[config.mk]
export PLATFORM = asap7
export DESIGN_NAME = alarm_tone_sequencer
export DESIGN_NICKNAME = d
export VERILOG_FILES = /design/src/rtl/alarm_tone_sequencer.sv
export SDC_FILE = /design/constraint.sdc
export NUM_CORES = 1
export LEC_CHECK = 0
export BUFFER_PORTS_ARGS = -buffer_cell BUFx2_ASAP7_75t_R
export CAP_MARGIN = 20
export CORE_ASPECT_RATIO = 1.75
export CORE_MARGIN = 2.5
export CORE_UTILIZATION = 30
export CORNER = WC
export DETAILED_ROUTE_END_ITERATION = 10
export PLACE_DENSITY = 0.45
export RECOVER_POWER = 50
export SLEW_MARGIN = 0
export SYNTH_ARGS = -nofsm -noshare
export SYNTH_HDL_FRONTEND = slang
export SYNTH_SLANG_ARGS = --single-unit
[constraint.sdc]
# times in ps, capacitances in fF
create_clock -name clk -period 1660 [get_ports clk]
set_clock_uncertainty 20 [all_clocks]
set_input_delay 415 -clock clk [delete_from_list [all_inputs] [get_ports clk]]
set_output_delay 415 -clock clk [all_outputs]
set_load 1 [all_outputs]
[src/rtl/alarm_tone_sequencer.sv]
// Alarm tone sequencer: shares one speaker path between the alarm melody
// (ROM-driven, stepped, with repeats) and a short key-click beep. It drives
// the melody ROM address and hands the tone generator a note code and enable.
module alarm_tone_sequencer #(
  parameter int unsigned TICK_DIV   = 4194304, // clk cycles per melody step / beep tick
  parameter int unsigned ARTIC      = 262144,  // silent cycles at the start of each melody step
  parameter logic [7:0]  LAST_ADDR  = 8'd227,  // last melody ROM address before wrap
  parameter logic [3:0]  REPEATS    = 4'd3,    // full melody passes, 0 = endless
  parameter logic [7:0]  BEEP_NOTE  = 8'd22,   // note code emitted during a beep
  parameter logic [3:0]  BEEP_TICKS = 4'd1     // beep length in ticks
) (
  input  logic       clk,
  input  logic       reset,
  input  logic       beep_req,
  input  logic       alarm_start,
  input  logic       alarm_stop,
  output logic [7:0] rom_addr,
  input  logic [7:0] rom_note,
  output logic [7:0] note_out,
  output logic       tone_en,
  output logic       alarm_active,
  output logic       beep_active,
  output logic       done
);

  localparam int unsigned   TW        = (TICK_DIV > 1) ? $clog2(TICK_DIV) : 1;
  localparam logic [TW-1:0] TICK_LAST = TW'(TICK_DIV - 1);
  localparam logic [TW-1:0] ARTIC_T   = TW'(ARTIC);

  typedef enum logic [1:0] {
    S_IDLE  = 2'd0,
    S_BEEP  = 2'd1,
    S_ALARM = 2'd2
  } state_t;

  state_t        state, state_nxt;
  logic [TW-1:0] tick_cnt, tick_nxt;
  logic [3:0]    beat_cnt, beat_nxt;
  logic [3:0]    rep_cnt, rep_nxt;
  logic [7:0]    addr_nxt;
  logic [7:0]    note_nxt;
  logic          done_nxt;
  logic          step_end;

  assign step_end = (tick_cnt == TICK_LAST);

  // State and datapath registers; reset returns everything to a silent IDLE.
  always_ff @(posedge clk or posedge reset) begin
    // NOTE: non-blocking (<=) so every register samples pre-edge values; blocking here would make results depend on statement order.
    if (reset) begin
      state    <= S_IDLE;
      tick_cnt <= '0;
      beat_cnt <= '0;
      rep_cnt  <= '0;
      rom_addr <= '0;
      note_out <= '0;
      done     <= 1'b0;
    end else begin
      state    <= state_nxt;
      tick_cnt <= tick_nxt;
      beat_cnt <= beat_nxt;
      rep_cnt  <= rep_nxt;
      rom_addr <= addr_nxt;
      note_out <= note_nxt;
      done     <= done_nxt;
    end
  end

  // Next-state, step timing, address sequencing and note selection.
  always_comb begin
    // NOTE: every variable gets a default first so no branch leaves one unassigned, which would infer a latch.
    state_nxt = state;
    tick_nxt  = tick_cnt;
    beat_nxt  = beat_cnt;
    rep_nxt   = rep_cnt;
    addr_nxt  = rom_addr;
    done_nxt  = 1'b0;
    note_nxt  = 8'd0;

    case (state)
      S_IDLE: begin
        tick_nxt = '0;
        // alarm_stop has no work to do here but still outranks the other
        // requests that arrive in the same cycle.
        if (!alarm_stop) begin
          if (alarm_start) begin
            state_nxt = S_ALARM;
            addr_nxt  = 8'd0;
            rep_nxt   = 4'd0;
          end else if (beep_req) begin
            state_nxt = S_BEEP;
            beat_nxt  = 4'd0;
          end
        end
      end

      S_BEEP: begin
        if (!alarm_stop && alarm_start) begin
          // Alarm preempts the beep outright; no done for the abandoned beep.
          state_nxt = S_ALARM;
          tick_nxt  = '0;
          addr_nxt  = 8'd0;
          rep_nxt   = 4'd0;
        end else if (!alarm_stop && beep_req) begin
          // A new key press restarts the click from the beginning.
          tick_nxt = '0;
          beat_nxt = 4'd0;
        end else if (step_end) begin
          tick_nxt = '0;
          if (beat_cnt == BEEP_TICKS - 4'd1) begin
            state_nxt = S_IDLE;
            beat_nxt  = 4'd0;
          end else begin
            beat_nxt = beat_cnt + 4'd1;
          end
        end else begin
          tick_nxt = tick_cnt + 1'b1;
        end
      end

      S_ALARM: begin
        if (alarm_stop) begin
          state_nxt = S_IDLE;
          tick_nxt  = '0;
          addr_nxt  = 8'd0;
        end else if (alarm_start) begin
          tick_nxt = '0;
          addr_nxt = 8'd0;
          rep_nxt  = 4'd0;
        end else if (step_end) begin
          tick_nxt = '0;
          if (rom_addr == LAST_ADDR) begin
            addr_nxt = 8'd0;
            if ((REPEATS != 4'd0) && (rep_cnt == REPEATS - 4'd1)) begin
              state_nxt = S_IDLE;
              done_nxt  = 1'b1;
            end else begin
              // Saturate so an endless alarm never wraps the pass counter.
              rep_nxt = (rep_cnt == 4'hF) ? rep_cnt : rep_cnt + 4'd1;
            end
          end else begin
            addr_nxt = rom_addr + 8'd1;
          end
        end else begin
          tick_nxt = tick_cnt + 1'b1;
        end
      end

      default: begin
        state_nxt = S_IDLE;
        tick_nxt  = '0;
        addr_nxt  = 8'd0;
      end
    endcase

    // Note follows the state being entered so a beep sounds from its first
    // cycle and the note is silenced on the same edge that leaves ALARM.
    case (state_nxt)
      S_BEEP:  note_nxt = BEEP_NOTE;
      S_ALARM: note_nxt = rom_note;
      default: note_nxt = 8'd0;
    endcase
  end

  assign alarm_active = (state == S_ALARM);
  assign beep_active  = (state == S_BEEP);

  // The articulation gap hides the two-cycle ROM-to-note latency after each
  // address change; rest notes (code 0) keep timing but stay silent.
  assign tone_en = (state == S_BEEP) ||
                   ((state == S_ALARM) && (tick_cnt >= ARTIC_T) && (note_out != 8'd0));

endmodule

==> results.yml <==
global_route:
  grt_pass1_vias: 2477
  grt-ovfl-total: 0
  grt_pass1_wl_um: 1280
  gr-usage-all-layers_pct: 3.82
  grt_max_degree: 36
critical_path:
  cp_data_required_time_ps: 1225
  reg2reg_depth: 6
  worstPathMaxFanout: 7
  crit_start: "state[1]"
  arrival_ps: 408
  critPathKind: "register to output port"
  worstSetupEndpointType: "output port"
  cp-start-kind: "register"
  r2r-start: "tick_cnt[0]"
yosys:
  synth_area_leaders: "DFFASRHQNx1 49%, AND3x1 7.9%, OAI21x1 5.6%"
  synth.largest_area_cell: "DFFASRHQNx1"
  yosysSeqAreaShare_pct: 49.2
  synth_seq_cells: 49
  synth_comb_area_leader: "simple AND/OR/NAND/NOR gates"
  synth_compound_area_share_pct: 14.4
  synth_ff_type: "DFFASRHQNx1"
  synthAdderAreaFrac_pct: 0
  ys_top_cells_by_count: "49 x DFFASRHQNx1, 34 x AND3x1, 32 x INVx1"
  syn-cell-area_um2: 37.8
  syn_inst: 261
  synth_xor_area_share_pct: 2.59
  ys_warn_count: 1
  synth_area_per_cell_um2: 0.145
  synthArstFlopShare_pct: 100
  synth.distinct_cells: 30
  synth_top_cell_area_share_pct: 49.2
  yosys.area_share.simple_pct: 27.8
  synth.most_common_cell: "DFFASRHQNx1"
detailed_routing:
  drt_iter0_drc: 76
  detail-route-antenna-nets: 0
  num_vias: 2652
  avgRoutedWirePerCell_um: 1.85
  m4_wirelength_um: 59
  dr.pass1.iters: 2
  drcViolationCount: 0
  route.m3.wl_um: 463
  viasPerCell: 5.92
  wl_um: 828
  wl_m2_um: 260
power_and_ir_drop:
  power_density_nw_per_um2: 1020
  leakagePower_nw: 414
  vdd_ir_drop_max_uv: 332
  power_mw: 0.0462
cts:
  cts.sinks: 49
  cts_tree: "built"
  clockRootBuffer: "BUFx4"
  numCtsBuffers: 5
  path_clk_slew_ps: 45
  cts_post_setup_buffers_inserted: 0
  htreeDepth: 2
  cts-resized-gates: 0
  clkLatencyLatePin_ps: 87
  cts_hold_buf: 0
  clockBufferDepth: 2
timing:
  setup_viol: 0
  layout_min_cycle_time_ps: 843
  drv_slew: 0
  fin_ws_ps: 817
  relSlewSlack_pct: 23.4
  hold_slack_ps: 84.1
  max_freq_ghz: 1.19
  setup-tns-final_ps: 0
  tightest_slew_ps: 245
  finalHoldViolations: 0
  rsz0062_at_grt: "false"
  fin_crit_sh_pct: 50.8
run_status:
  run_status: "completed"
floorplan:
  core_um2: 123
  die_h_um: 19.8
  initial_core_util_pct: 30.7
  dieArea_um2: 267
  die_w_um: 13.5
  ios: 33
  rows: 54
layout:
  areaGrowthSynthToFinish_pct: 20.5
  nFillCells: 637
  drive_gt1_share_pct: 22.1
  nNetsFinal: 352
  final_util_pct: 37.0
  antennaDiodeCount: 0
placement:
  dp_hpwl_um: 658
  port_buffers: 32
  place_congestion: 0.527
  pre_cts_slack_ps: 823
worst_hold_path:
  holdPathStages: 2
  hold_class: "register to register"
  hp-start: "tick_cnt[12]"
run:
  max-cap-violations: 0
-- per-stage QoR --
step | std cells | area [um^2]
5_1_grt | 448 | 45.5
3_3_place_gp | 440 | 44.6
6_report | 448 | 45.5
4_1_cts | 448 | 45.5
2_1_floorplan | 309 | 39.9
3_5_place_dp | 440 | 44.6
-- kinds of logic (layout without fill, tap and decap cells) --
logic type                count (synthesis)  count (layout)
buffers and inverters                    42              73
DFF                                      49              49
AOI/OAI and AO/OA                        50              50
other                                     1              49
and+or+nand+nor                         113             113
xor gates and xnor gates                  6               6
-- final timing paths --
path                            slack [ps]            to
worst min register to register          84  tick_cnt[12]
max in group asynchronous             1048   beat_cnt[3]
worst max register to register        1038   note_out[1]
min in group asynchronous              354   note_out[3]
worst min-delay path                    84  tick_cnt[12]
worst max-delay path                   817       tone_en
-- cell usage in the layout (no fill, tap or decap), types with 2 or more instances in the layout --
| cell | count |
|---|---|
| AND3x1 | 34 |
| OA211x2 | 2 |
| BUFx2 | 33 |
| OR2x2 | 8 |
| NOR2x1 | 4 |
| OR5x1 | 8 |
| INVx1 | 32 |
| NAND2x1 | 18 |
| OR3x1 | 17 |
| AO21x2 | 2 |
| OR4x1 | 10 |
| BUFx4 | 5 |
| OAI21x1 | 18 |
| XOR2x2 | 5 |
| DFFASRHQNx1 | 49 |
| TIEHIx1 | 49 |
| AOI21x1 | 3 |
| OA21x2 | 9 |
| AND5x1 | 2 |
| AO21x1 | 12 |
| AND2x2 | 6 |
| AND4x1 | 4 |
-- registers in the layout, summed over array words and instances (netlist names) --
signal / flops
rom_addr: 8
tick_cnt: 22
note_out: 8
state: 2
rep_cnt: 4
done: 1
beat_cnt: 4
-- layout make-up --
class,instances,area [um^2],area share (%)
clock inverter,2,0.219,0.481
sequential,49,18.6,40.8
clock buffer,6,0.685,1.51
tie,49,2.14,4.71
tap,108,3.15,6.92
inverter,32,1.40,3.08
timing repair buffer,33,2.41,5.29
multi-input combinational,169,16.9,37.2
-- worst max-delay path: stages (launching register included) --
cell	delay [ps]
DFFASRHQNx1	120
INVx1	66
NAND2x1	31
OR3x1	52
OAI21x1	16
BUFx2	36
-- per-layer routing --
metal  share of wire, %  GRT usage [%]  vias up
M1                    -              -     1011
M7                    0              0        -
M3                   56           8.74       88
M4                  7.1           1.66       28
M2                   31           6.32     1525
M5                  5.4           1.76        0
M6                    0              0        0
-- power breakdown --
part	internal, mW	switching (mW)	leakage [nW]	total (mW)
logic	0.00429	0.00565	305	0.0103
registers	0.0182	0.00160	93.2	0.0199
clock network	0.00656	0.00947	15.4	0.0160
(Power assumes the default switching activity.)
